<file path="src/rtl/and_arbiter_if.sv">
// Request/grant/response bundle shared by the N requesters and the AND arbiter.
// The master side drives requests and operands; the slave side is the arbiter.
interface and_arbiter_if #(
   parameter int N   = 4,
   parameter int IDW = $clog2(N)
) ();
   logic [N-1:0]   req;
   logic [N-1:0]   op_a;
   logic [N-1:0]   op_b;
   logic [N-1:0]   gnt;
   logic           rsp_valid;
   logic [IDW-1:0] rsp_id;
   logic           rsp_c;
   logic           busy;

   modport master (
      output req, op_a, op_b,
      input  gnt, rsp_valid, rsp_id, rsp_c, busy
   );

   modport slave (
      input  req, op_a, op_b,
      output gnt, rsp_valid, rsp_id, rsp_c, busy
   );
endinterface

</file>
<file path="src/rtl/and_arbiter.sv">
// Round-robin arbiter that shares one registered AND unit among N requesters.
// Each transaction takes EXEC (grant pulse) then RESP (result pulse).
module and_arbiter #(
   parameter int N   = 4,
   parameter int IDW = $clog2(N)
) (
   input  logic           clk,
   input  logic           rst,
   and_arbiter_if.slave   bus
);

   typedef enum logic [1:0] {
      IDLE = 2'd0,
      EXEC = 2'd1,
      RESP = 2'd2
   } state_e;

   state_e         state_q, state_d;
   logic [IDW-1:0] ptr_q;
   logic [IDW-1:0] w_q;
   logic           a_q, b_q;
   logic [N-1:0]   gnt_q, gnt_d;
   logic           rsp_valid_q, rsp_valid_d;
   logic [IDW-1:0] rsp_id_q, rsp_id_d;
   logic           rsp_c_q, rsp_c_d;
   logic           busy_q, busy_d;

   logic [IDW-1:0] win_s;
   logic           found_s;
   logic           any_req_s;
   logic           arb_s;
   logic [IDW-1:0] idx_s;
   logic [N-1:0]   one_s;

   assign any_req_s = |bus.req;
   assign arb_s     = any_req_s && ((state_q == IDLE) || (state_q == RESP));
   assign one_s     = {{(N-1){1'b0}}, 1'b1};

   // Search for the first request after ptr, wrapping through N-1 back to ptr itself.
   always_comb begin
      win_s   = ptr_q;
      found_s = 1'b0;
      idx_s   = ptr_q;
      for (int i = 1; i <= N; i++) begin
         idx_s = IDW'((int'(ptr_q) + i) % N);
         if (!found_s && bus.req[idx_s]) begin
            win_s   = idx_s;
            found_s = 1'b1;
         end else begin
            found_s = found_s;
         end
      end
   end

   // State and registered outputs.
   always_ff @(posedge clk or negedge rst) begin
      if (!rst) begin
         state_q     <= IDLE;
         gnt_q       <= {N{1'b0}};
         rsp_valid_q <= 1'b0;
         rsp_id_q    <= {IDW{1'b0}};
         rsp_c_q     <= 1'b0;
         busy_q      <= 1'b0;
      end else begin
         state_q     <= state_d;
         gnt_q       <= gnt_d;
         rsp_valid_q <= rsp_valid_d;
         rsp_id_q    <= rsp_id_d;
         rsp_c_q     <= rsp_c_d;
         busy_q      <= busy_d;
      end
   end

   // Winner, its operands and the round-robin pointer are captured only on a grant.
   always_ff @(posedge clk or negedge rst) begin
      if (!rst) begin
         ptr_q <= IDW'(N - 1);
         w_q   <= {IDW{1'b0}};
         a_q   <= 1'b0;
         b_q   <= 1'b0;
      end else if (arb_s) begin
         ptr_q <= win_s;
         w_q   <= win_s;
         a_q   <= bus.op_a[win_s];
         b_q   <= bus.op_b[win_s];
      end else begin
         ptr_q <= ptr_q;
         w_q   <= w_q;
         a_q   <= a_q;
         b_q   <= b_q;
      end
   end

   // Next-state logic; requests seen during EXEC are deliberately ignored.
   always_comb begin
      state_d = state_q;
      case (state_q)
         IDLE:    state_d = any_req_s ? EXEC : IDLE;
         EXEC:    state_d = RESP;
         RESP:    state_d = any_req_s ? EXEC : IDLE;
         default: state_d = IDLE;
      endcase
   end

   // Output values for the upcoming state; rsp_id/rsp_c hold outside RESP.
   always_comb begin
      gnt_d       = {N{1'b0}};
      rsp_valid_d = 1'b0;
      rsp_id_d    = rsp_id_q;
      rsp_c_d     = rsp_c_q;
      busy_d      = (state_d != IDLE);
      if (state_d == EXEC) begin
         gnt_d = one_s << win_s;
      end else begin
         gnt_d = {N{1'b0}};
      end
      if (state_d == RESP) begin
         rsp_valid_d = 1'b1;
         rsp_id_d    = w_q;
         rsp_c_d     = a_q & b_q;
      end else begin
         rsp_valid_d = 1'b0;
      end
   end

   assign bus.gnt       = gnt_q;
   assign bus.rsp_valid = rsp_valid_q;
   assign bus.rsp_id    = rsp_id_q;
   assign bus.rsp_c     = rsp_c_q;
   assign bus.busy      = busy_q;

endmodule

</file>
<file path="src/flat_wrapper.sv">
// flat-port wrapper written by rule: the top's interface ports become plain ports
module and_arbiter_flat 
#(
   parameter int N   = 4,
   parameter int IDW = $clog2(N)
)
  (clk, rst, bus_req, bus_op_a, bus_op_b, bus_gnt, bus_rsp_valid, bus_rsp_id, bus_rsp_c, bus_busy);
  and_arbiter_if #(.N(N), .IDW(IDW)) bus_i ();
  input  logic clk;
  input  logic rst;
  input wire logic [$bits(bus_i.req)-1:0] bus_req;
  input wire logic [$bits(bus_i.op_a)-1:0] bus_op_a;
  input wire logic [$bits(bus_i.op_b)-1:0] bus_op_b;
  output wire logic [$bits(bus_i.gnt)-1:0] bus_gnt;
  output wire logic [$bits(bus_i.rsp_valid)-1:0] bus_rsp_valid;
  output wire logic [$bits(bus_i.rsp_id)-1:0] bus_rsp_id;
  output wire logic [$bits(bus_i.rsp_c)-1:0] bus_rsp_c;
  output wire logic [$bits(bus_i.busy)-1:0] bus_busy;
  assign bus_i.req = bus_req;
  assign bus_i.op_a = bus_op_a;
  assign bus_i.op_b = bus_op_b;
  assign bus_gnt = bus_i.gnt;
  assign bus_rsp_valid = bus_i.rsp_valid;
  assign bus_rsp_id = bus_i.rsp_id;
  assign bus_rsp_c = bus_i.rsp_c;
  assign bus_busy = bus_i.busy;
  and_arbiter #(.N(N), .IDW(IDW)) u_core (.clk(clk), .rst(rst), .bus(bus_i));
endmodule
</file>
<file path="config.mk">
export PLATFORM = ihp-sg13g2
export DESIGN_NAME = and_arbiter_flat
export DESIGN_NICKNAME = d
export VERILOG_FILES = /design/src/rtl/and_arbiter_if.sv /design/src/rtl/and_arbiter.sv /design/src/flat_wrapper.sv
export SDC_FILE = /design/constraint.sdc
export NUM_CORES = 1
export LEC_CHECK = 0
export ABC_CLOCK_PERIOD_IN_PS = 1200
export BUFFER_PORTS_ARGS = -buffer_cell sg13g2_buf_4
export CAP_MARGIN = 25
export CORE_AREA = 25 25 88 91
export CTS_BUF_LIST = sg13g2_buf_8
export CTS_CLUSTER_DIAMETER = 150
export DETAILED_ROUTE_END_ITERATION = 10
export DIE_AREA = 0 0 113 116
export PLACE_DENSITY_LB_ADDON = 0.15
export REMOVE_ABC_BUFFERS = 1
export SLEW_MARGIN = 30
export SYNTH_ARGS = -nofsm -noshare
export SYNTH_HDL_FRONTEND = slang
export SYNTH_SLANG_ARGS = --single-unit
</file>
<file path="constraint.sdc">
create_clock -name clk -period 1.2 [get_ports clk]
set_input_delay 0.12 -clock clk [delete_from_list [all_inputs] [get_ports clk]]
set_output_delay 0.12 -clock clk [all_outputs]
set_load 0.01 [all_outputs]
</file>
==> flow_summary_export.csv, run 1 <==
group,metric,value,unit
sta,slew_headroom,90.5,%
clock_network,clkTransAtPathRegs,20,ps
setup_path,start_kind,"flop",
synthesis,yosysSeqAreaShare,50.4,%
clock_network,cts_resized,0,
synthesis,synth_top_area_share,50.4,%
clock_network,postCtsHoldBufs,0,
clock_network,postCtsSetupRepairBufs,0,
setup_path,max_stage_delay,250,ps
grt,antenna_found_initial,0,
sta,timing.hold.ws,181,ps
cells_and_area,area_delta_synth_final,29.9,%
clock_network,cts_inserted_buffers,5,
detailed_routing,drt_iter0_drc,45,
flow_run,drv_cap,0,
detailed_routing,via_per_inst,6.39,
die,initial_core_util,38.8,%
die,nWellTaps,0,
sta,hold_viol_final,0,
grt,grt_pass1_vias,812,
grt,grt_util_all_layers,3.57,%
setup_path,endpoint,"u_core.a_q$_DFFE_PN0P_",
placement,port_buffers,22,
synthesis,ys_ff_latch,16,
setup_path,regToRegEndpoint,"u_core.a_q$_DFFE_PN0P_",
sta,period_share,89.0,%
min_path,hold_class,"primary input to asynchronous set/reset pin",
cells_and_area,antenna_cells,0,
die,die_w,113,µm
detailed_routing,wire_per_inst,25.3,µm
clock_network,clock_latency,140,ps
die,io_pins,23,
setup_path,cp-end-kind,"flop",
setup_path,path_class,"flop to flop",
power_and_ir_drop,p_per_area,1090,nW/µm²
sta,rsz0062_at_grt,"false",
die,rows,17,
power_and_ir_drop,pwr-share-clk,20.1,%
synthesis,netlist_area,1550,µm²
power_and_ir_drop,combinationalPowerShare,29.7,%
run_status,status,"finished, final reports clean",
setup_path,crit_required,1220,ps
grt,grt_max_degree,9,
power_and_ir_drop,power.internal,1.67,mW
synthesis,syn_area_per_cell,17.5,µm²
detailed_routing,postRouteAntennaNets,0,
setup_path,crit_arrival,1090,ps
clock_network,clkSinkCount,16,
sta,worst_pin_slew,239,ps
sta,finalSetupTns,0,ps
cells_and_area,fin_util,50.4,%
setup_path,startpoint,"u_core.ptr_q[1]$_DFFE_PN1P_",
synthesis,synth.distinct_cells,24,
sta,drv_fanout,0,
clock_network,clock_path_buffers,2,
power_and_ir_drop,p_switching,527,µW
grt,grt_pass1_wl,4980,µm
detailed_routing,drc,0,
detailed_routing,routed-via-count,767,
setup_path,r2r_setup_slack,130,ps
placement,routabilityCongestion,0.501,
sta,max_freq,936,MHz
synthesis,synth_top_area_cell,"dfrbpq_1",
power_and_ir_drop,swShare,24.0,%
sta,slew_viol_final,0,
setup_path,critical_path.slowest_cell,"dfrbpq_1",
sta,finClkSkew,0.655,ps
clock_network,cts-root-buf,"buf_8",
sta,setup_violations,0,
sta,period_needed,1070,ps
setup_path,r2r_cells,7,
die,dieArea,13100,µm²
synthesis,synthCells,89,
synthesis,ys_top_cells_by_area,"dfrbpq_1 (50%), nand4_1 (8.4%), mux2_1 (7.0%)",
setup_path,cp_max_fo,8,
detailed_routing,wirelength,3040,µm
cells_and_area,nets,136,
setup_path,reg2reg_from,"u_core.ptr_q[1]$_DFFE_PN1P_",
setup_path,cp_common_cell,"mux2_1",
cells_and_area,drive_gt1_share,30.8,%
clock_network,htree_levels,2,
detailed_routing,dr.pass1.iters,4,
placement,dp_hpwl,2460,µm
grt,overflow,0,
die,core_area,4010,µm²
clock_network,cts_tree,"done",
power_and_ir_drop,power.static_leakage,135,nW
power_and_ir_drop,seqPwrFrac,50.2,%
cells_and_area,layout_common_cells,"buf_4 (22), dfrbpq_1 (16), o21ai_1 (12), nand4_1 (12)",
synthesis,yosysWarnings,1,
cells_and_area,layout.cells.most_common,"buf_4",
die,die_h,116,µm
setup_path,crit_chain,"buf_2 -> buf_1 -> nor2b_1 -> o21ai_1 -> nand4_1 -> mux2_1 -> mux2_1",
power_and_ir_drop,peakVddDrop,7910,µV
==> logic make-up (layout without fill, tap and decap cells) <==
family          after synthesis  in the layout  synth area share, %
mux                           7              7                 8.28
flops                        16             16                 50.4
simple gates                 45             45                 28.9
compound gates               16             16                 10.0
buf+inv                       5             36                 2.33
==> Yosys cell counts <==
cell and n:
a21oi_1 2, a21oi_2 2, and2_1 6, and4_1 1, buf_2 2, dfrbpq_1 16, inv_1 2, inv_2 1
mux2_1 6, mux2_2 1, nand2_1 2, nand2_2 2, nand2b_1 3, nand3_1 2, nand4_1 12, nor2_1 6
nor2b_1 4, nor3_1 1, nor3_2 1, nor4_1 2, nor4_2 1, o21ai_1 12, or2_1 1, or2_2 1
==> worst min path at each step <==
stage | start | end | slack, ps | cells past startpoint
4_1_cts | rst | u_core.bus.rsp_id[0]$_DFFE_PN0P_ | 180 | 1
6_report | rst | u_core.bus.rsp_id[0]$_DFFE_PN0P_ | 180 | 1
5_1_grt | rst | u_core.bus.rsp_id[0]$_DFFE_PN0P_ | 180 | 1
2_1_floorplan | rst | u_core.a_q$_DFFE_PN0P_ | 220 | 0
3_3_place_gp | u_core.a_q$_DFFE_PN0P_ | u_core.bus.rsp_c$_DFFE_PN0P_ | 280 | 2
3_5_place_dp | u_core.a_q$_DFFE_PN0P_ | u_core.bus.rsp_c$_DFFE_PN0P_ | 290 | 2
==> area by class of cell <==
cell class	count	area, µm²
fill	245	1990
inverter	3	18.1
timing repair buffer	28	365
sequential	16	784
multi-input combinational	68	735
clock buffer	5	118
==> power by group through the flow <==
stage | clock (mW) | sequential (mW) | combinational, mW
6_report | 0.442 | 1.10 | 0.651
5_1_grt | 0.476 | 1.12 | 0.721
4_1_cts | 0.452 | 1.11 | 0.660
3_5_place_dp | 0 | 1.11 | 0.658
3_3_place_gp | 0 | 1.11 | 0.652
2_1_floorplan | 0 | 1.12 | 0.357
==> critical path, delay by kind of cell (launching register included) <==
kind | cells | cell delay [ps]
compound gates | 1 | 40
buf+inv | 2 | 240
mux | 2 | 250
simple gates | 2 | 170
flops | 1 | 250
==> layer usage <==
| metal | GRT usage [%] | part of all wire, % | routed length [µm] | vias up |
|---|---|---|---|---|
| Metal1 | - | - | - | 404 |
| Metal2 | 8.72 | 51 | 1550 | 349 |
| Metal3 | 5.82 | 47 | 1430 | 14 |
| Metal4 | 0 | 2.0 | 60 | 0 |
| Metal5 | 0 | 0 | 0 | - |
==> through the flow <==
step                total power, mW  instance area [µm²]  cells  worst slack (ps)
finish                         2.19                 2020    120               132
detailed placement             1.77                 1900    115               149
floorplan                      1.48                 1540     87               190
CTS                            2.22                 2020    120               136
global route                   2.32                 2020    120              67.4
global placement               1.76                 1900    115               155
==> sequential cells by signal, summed over array words and instances (netlist names), 2 cells and up <==
name and flops:
u_core.bus.gnt 4, u_core.bus.rsp_id 2, u_core.ptr_q 2, u_core.w_q 2
No activity file was read; power rests on OpenSTA's default activity.
==> run 2: changes to the inputs <==
--- a/config.mk
+++ b/config.mk
@@ -6,12 +6,13 @@
 export NUM_CORES = 1
 export LEC_CHECK = 0
+export ABC_AREA = 1
 export ABC_CLOCK_PERIOD_IN_PS = 1200
 export BUFFER_PORTS_ARGS = -buffer_cell sg13g2_buf_4
 export CAP_MARGIN = 25
-export CORE_AREA = 25 25 88 91
+export CORE_MARGIN = 25
+export CORE_UTILIZATION = 41
 export CTS_BUF_LIST = sg13g2_buf_8
 export CTS_CLUSTER_DIAMETER = 150
 export DETAILED_ROUTE_END_ITERATION = 10
-export DIE_AREA = 0 0 113 116
 export PLACE_DENSITY_LB_ADDON = 0.15
 export REMOVE_ABC_BUFFERS = 1
==> constraint.sdc (replaced) <==
create_clock -name clk -period 1.2 [get_ports clk]
set_input_delay 0.12 -clock clk [delete_from_list [all_inputs] [get_ports clk]]
set_output_delay 0.12 -clock clk [all_outputs]
set_load 0.05 [all_outputs]
==> flow_summary_export.csv, run 2 <==
group,metric,value,unit
sta,timing.hold.ws,157,ps
synthesis,yosysWarnings,1,
setup_path,crit_arrival,1370,ps
cells_and_area,antenna_cells,0,
setup_path,start_kind,"flop",
synthesis,synthCells,120,
synthesis,yosysSeqAreaShare,47.6,%
synthesis,synth_common_cells,"nand2_1 (21), nor2_1 (18), dfrbpq_1 (16)",
grt,grt_pass1_wl,5950,µm
clock_network,htree_levels,2,
grt,grt_max_degree,9,
clock_network,clock_latency,130,ps
detailed_routing,wire_per_inst,20.5,µm
die,die_w,113,µm
sta,rsz0062_at_grt,"true",
run_status,status,"complete, but fails checks",
die,initial_core_util,43.3,%
clock_network,clkTransAtPathRegs,20,ps
detailed_routing,drt_iter0_drc,59,
sta,finClkSkew,1.04,ps
placement,port_buffers,22,
die,io_pins,23,
flow_run,drv_cap,0,
clock_network,postCtsHoldBufs,0,
grt,overflow,0,
setup_path,crit_required,1210,ps
synthesis,synth_top_area_cell,"dfrbpq_1",
sta,setup_violations,10,
placement,post-place-ws,-147,ps
detailed_routing,via_per_inst,5.20,
synthesis,yosysMostFrequentCell,"nand2_1",
detailed_routing,drc,0,
sta,slew_viol_final,0,
cells_and_area,drive_gt1_share,36.1,%
sta,max_freq,735,MHz
sta,period_share,113,%
clock_network,cts_tree,"done",
synthesis,synth.distinct_cells,19,
grt,antenna_found_initial,0,
synthesis,ys_top_cells_by_area,"dfrbpq_1 (48%), nand2_1 (9.3%), nor2_1 (7.9%)",
sta,period_needed,1360,ps
setup_path,cp-end-kind,"flop",
cells_and_area,area_delta_synth_final,49.8,%
detailed_routing,wirelength,3760,µm
clock_network,cts-root-buf,"buf_8",
synthesis,synth_flop_cell,"dfrbpq_1",
synthesis,syn_area_per_cell,13.7,µm²
sta,hold_viol_final,0,
detailed_routing,routed-via-count,952,
setup_path,path_class,"flop to flop",
synthesis,netlist_area,1650,µm²
cells_and_area,layout.cells.most_common,"buf_1",
die,dieArea,12900,µm²
die,nWellTaps,0,
sta,setup_ws,-161,ps
clock_network,cts_inserted_buffers,5,
sta,slew_headroom,89.0,%
clock_network,clock_path_buffers,2,
cells_and_area,nets,199,
synthesis,ys_ff_latch,16,
die,core_area,3800,µm²
run_status,violations,"setup timing",
cells_and_area,layout_common_cells,"buf_1 (30), buf_4 (22), nand2_1 (15), dfrbpq_1 (15), nand3_1 (14)",
placement,routabilityCongestion,0.492,
detailed_routing,dr.pass1.iters,4,
sta,worst_pin_slew,276,ps
min_path,hold_class,"primary input to asynchronous set/reset pin",
placement,dp_hpwl,2850,µm
detailed_routing,postRouteAntennaNets,0,
synthesis,synth_top_area_share,47.6,%
grt,grt_pass1_vias,947,
setup_path,cp_max_fo,4,
die,rows,16,
clock_network,clkSinkCount,16,
cells_and_area,largest_reg_flops,4,
sta,drv_fanout,0,
grt,grt_util_all_layers,4.26,%
die,die_h,113,µm
==> run 2: cell count changes after synthesis, moves of 6 or more <==
cell     previous run  this run
mux2_1              6         0
nand4_1            12         2
nand2_1             2        21
inv_1               2        15
nor2_1              6        18
o21ai_1            12         6
and2_1              6         0
nand3_1             2        14
==> run 2: logic make-up after synthesis <==
family / share of synthesized area (%)
AOI/OAI and AO/OA: 7.49
and+or+nand+nor: 34.1
xor gates and xnor gates: 3.52
DFF: 47.6
buffers and inverters: 7.27
==> run 2: metal layers <==
layer / share of wire, % / vias up / wire (µm) / global-route usage, %
Metal5: 0 / - / 0 / 0
Metal4: 3.6 / 0 / 137 / 0
Metal3: 43 / 21 / 1600 / 6.90
Metal2: 54 / 409 / 2020 / 10.6
Metal1: - / 522 / - / -
==> run 2: area by class of cell <==
class / instances / area (µm²)
clock buffers: 5 / 118
fillers: 200 / 1340
multi-input cells: 86 / 826
inverters: 16 / 99.8
flip-flops and latches: 16 / 786
repair buffers: 60 / 639
==> run 2: final timing paths <==
path	from	endpoint	slack [ps]	depth (start not counted)
worst min-delay path	rst	u_core.bus.rsp_id[0]$_DFFE_PN0P_	160	1
min in group clk	bus_op_a[1]	u_core.a_q$_DFFE_PN0P_	250	4
worst min register to register	u_core.a_q$_DFFE_PN0P_	u_core.bus.rsp_c$_DFFE_PN0P_	300	2
max in group asynchronous	rst	u_core.ptr_q[0]$_DFFE_PN1P_	750	2
worst max-delay path	u_core.ptr_q[0]$_DFFE_PN1P_	u_core.ptr_q[1]$_DFFE_PN1P_	-160	12
worst max register to register	u_core.ptr_q[0]$_DFFE_PN1P_	u_core.ptr_q[1]$_DFFE_PN1P_	-160	12
==> run 2: stage by stage <==
stage / area (µm²) / std cells / utilization [%] / TNS (ps)
2_1_floorplan: 1620 / 118 / - / -297
3_3_place_gp: 2170 / 171 / 57.0 / -717
3_5_place_dp: 2170 / 171 / 57.0 / -971
4_1_cts: 2390 / 179 / 62.7 / -475
5_1_grt: 2470 / 183 / 64.9 / -2250
6_report: 2470 / 183 / 64.9 / -1150
==> run 2: timing repair <==
| item | in CTS | in global routing |
|---|---|---|
| setup buffers | 4 | 7 |
| resized for setup | 16 | 17 |
| pin swaps | 15 | 15 |
| setup endpoints to repair | 10 | 10 |
| gates cloned | 0 | 0 |
==> run 2: worst max-delay path: stages (launching register included) <==
cell and delay, ps:
dfrbpq_2 210, buf_8 90, xor2_1 140, nor2_2 70, nor2_2 90, nand3_1 130, buf_2 120, nand3_1 50
nand2_2 80, buf_1 90, nor2_2 70, buf_1 90, a21oi_1 30
Power of run 2 is left out: the tool's default activity adds up to more than one toggle a clock period on the data nets, which glitch-free logic cannot reach.
==> run 3: changes to the inputs <==
--- a/config.mk
+++ b/config.mk
@@ -15,5 +15,5 @@
 export CTS_CLUSTER_DIAMETER = 150
 export DETAILED_ROUTE_END_ITERATION = 10
-export PLACE_DENSITY_LB_ADDON = 0.15
+export PLACE_DENSITY = 0.72
 export REMOVE_ABC_BUFFERS = 1
 export SLEW_MARGIN = 30
==> constraint.sdc (replaced) <==
create_clock -name clk -period 1.2 [get_ports clk]
set_input_delay 0.24 -clock clk [delete_from_list [all_inputs] [get_ports clk]]
set_output_delay 0.24 -clock clk [all_outputs]
set_load 0.05 [all_outputs]
==> flow_summary_export.csv, run 3 (synthesized netlist as in run 2, its figures left out) <==
group,metric,value,unit
clock_network,clock_path_buffers,2,
setup_path,start_kind,"flop",
detailed_routing,drc,0,
sta,hold_viol_final,0,
detailed_routing,via_per_inst,5.10,
clock_network,cts-root-buf,"buf_8",
grt,grt_pass1_vias,998,
grt,grt_pass1_wl,5810,µm
setup_path,regToRegEndpoint,"u_core.b_q$_DFFE_PN0P_",
setup_path,cp_common_cell,"nor2_2",
sta,rsz0062_at_grt,"true",
setup_path,critPathTopFamily,"simple AND/OR/NAND/NOR gates",
sta,finClkSkew,1.45,ps
run_status,status,"complete, but fails checks",
setup_path,crit_arrival,1360,ps
grt,grt_max_degree,9,
setup_path,path_class,"flop to flop",
clock_network,cts_tree,"done",
cells_and_area,multi_input_area,847,µm²
grt,grt_util_all_layers,4.08,%
clock_network,clock_latency,130,ps
setup_path,cp_max_fo,8,
detailed_routing,postRouteAntennaNets,0,
detailed_routing,dr.pass1.iters,4,
clock_network,clkSinkCount,16,
cells_and_area,layout_common_cells,"buf_1 (32), buf_4 (22), nand3_1 (14), dfrbpq_1 (14)",
placement,routabilityCongestion,0.498,
cells_and_area,area_delta_synth_final,52.4,%
sta,finalSetupTns,-878,ps
sta,setup_violations,10,
detailed_routing,wirelength,3740,µm
setup_path,crit_chain,"buf_8 -> nand2_2 -> inv_2 -> nor2_2 -> nor2_2 -> nor2_2 -> buf_1 -> nand3_1 -> nand3_1 -> nand2_2 -> nor2_2 -> a21oi_2 -> nor2b_2 -> nor2b_1",
die,io_pins,23,
cells_and_area,regArea,787,µm²
detailed_routing,drt_iter0_drc,60,
sta,period_share,112,%
die,rows,16,
cells_and_area,largest_reg_flops,4,
placement,dp_hpwl,2820,µm
setup_path,reg2reg_from,"u_core.ptr_q[0]$_DFFE_PN1P_",
setup_path,crit_buf_inv,3,
placement,port_buffers,22,
sta,slew_headroom,89.7,%
cells_and_area,fin_cells,186,
grt,antenna_found_initial,0,
grt,overflow,0,
setup_path,crit_required,1220,ps
sta,setup_ws,-141,ps
sta,slew_viol_final,0,
sta,max_freq,746,MHz
sta,period_needed,1340,ps
die,core_area,3800,µm²
setup_path,cp-end-kind,"flop",
setup_path,critical_path.slowest_cell,"dfrbpq_2",
die,die_w,113,µm
cells_and_area,nets,202,
die,dieArea,12900,µm²
setup_path,r2r_setup_slack,-140,ps
sta,worst_pin_slew,258,ps
run_status,violations,"setup timing",
clock_network,clkTransAtPathRegs,20,ps
cells_and_area,n_fill_cell,195,
die,die_h,113,µm
cells_and_area,layout.cells.most_common,"buf_1",
die,initial_core_util,43.3,%
clock_network,htree_levels,2,
flow_run,drv_cap,0,
detailed_routing,wire_per_inst,20.1,µm
die,nWellTaps,0,
sta,drv_fanout,0,
detailed_routing,routed-via-count,948,
cells_and_area,drive_gt1_share,38.7,%
clock_network,cts_inserted_buffers,5,
setup_path,r2r_cells,14,
cells_and_area,antenna_cells,0,
min_path,hold_class,"primary input to asynchronous set/reset pin",
placement,dp_cells,171,
setup_path,max_stage_delay,220,ps
==> run 3: cell types whose count changed in the layout (fill, tap and decap cells not counted), sizes merged <==
| cell | before | now |
|---|---|---|
| buf | 65 | 68 |
==> run 3: per-stage QoR <==
step	setup WS (ps)	utilization, %	instance area, µm²	hold slack, ps
final	-141	66.0	2510	295
after global routing	-280	66.0	2510	299
after CTS	-82.5	63.6	2420	301
after detailed placement	-163	57.3	2180	290
after global placement	-139	57.3	2180	284
after floorplan	-126	-	1620	270
==> run 3: area by class of cell <==
cell class	instances	share of cell area, %
multi-input combinational	86	33.7
sequential	16	31.4
timing repair buffer	63	26.4
clock buffer	5	4.70
inverter	16	3.83
==> run 3: worst register-to-register path: cells and delay by family (launching register included) <==
family / cells / stage delay [ps]
DFF: 1 / 220
AOI/OAI and AO/OA: 1 / 60
buffers and inverters: 3 / 220
and+or+nand+nor: 10 / 730
==> run 3: routing by layer <==
metal	vias up	global-route usage (%)	wire length, µm
Metal1	530	-	-
Metal2	399	10.3	2080
Metal3	19	6.50	1540
Metal4	0	0	119
Metal5	-	0	0
==> run 3: worst max path at each step <==
stage / depth (start not counted) / slack, ps / from / end
final: 14 / -140 / u_core.ptr_q[0]$_DFFE_PN1P_ / u_core.b_q$_DFFE_PN0P_
after global routing: 11 / -280 / u_core.ptr_q[0]$_DFFE_PN1P_ / u_core.b_q$_DFFE_PN0P_
after CTS: 14 / -80 / u_core.ptr_q[0]$_DFFE_PN1P_ / u_core.a_q$_DFFE_PN0P_
after detailed placement: 14 / -160 / bus_req[0] / u_core.a_q$_DFFE_PN0P_
after global placement: 13 / -140 / bus_req[0] / u_core.a_q$_DFFE_PN0P_
after floorplan: 12 / -130 / u_core.ptr_q[0]$_DFFE_PN1P_ / u_core.b_q$_DFFE_PN0P_
==> run 3: repair_timing <==
action	4_1_cts	5_1_grt
hold buffers	0	0
gates resized for setup	19	19
pin swaps	11	11
setup buffers	8	4
setup endpoints to repair	10	10
Power of run 3 is left out for the same reason.
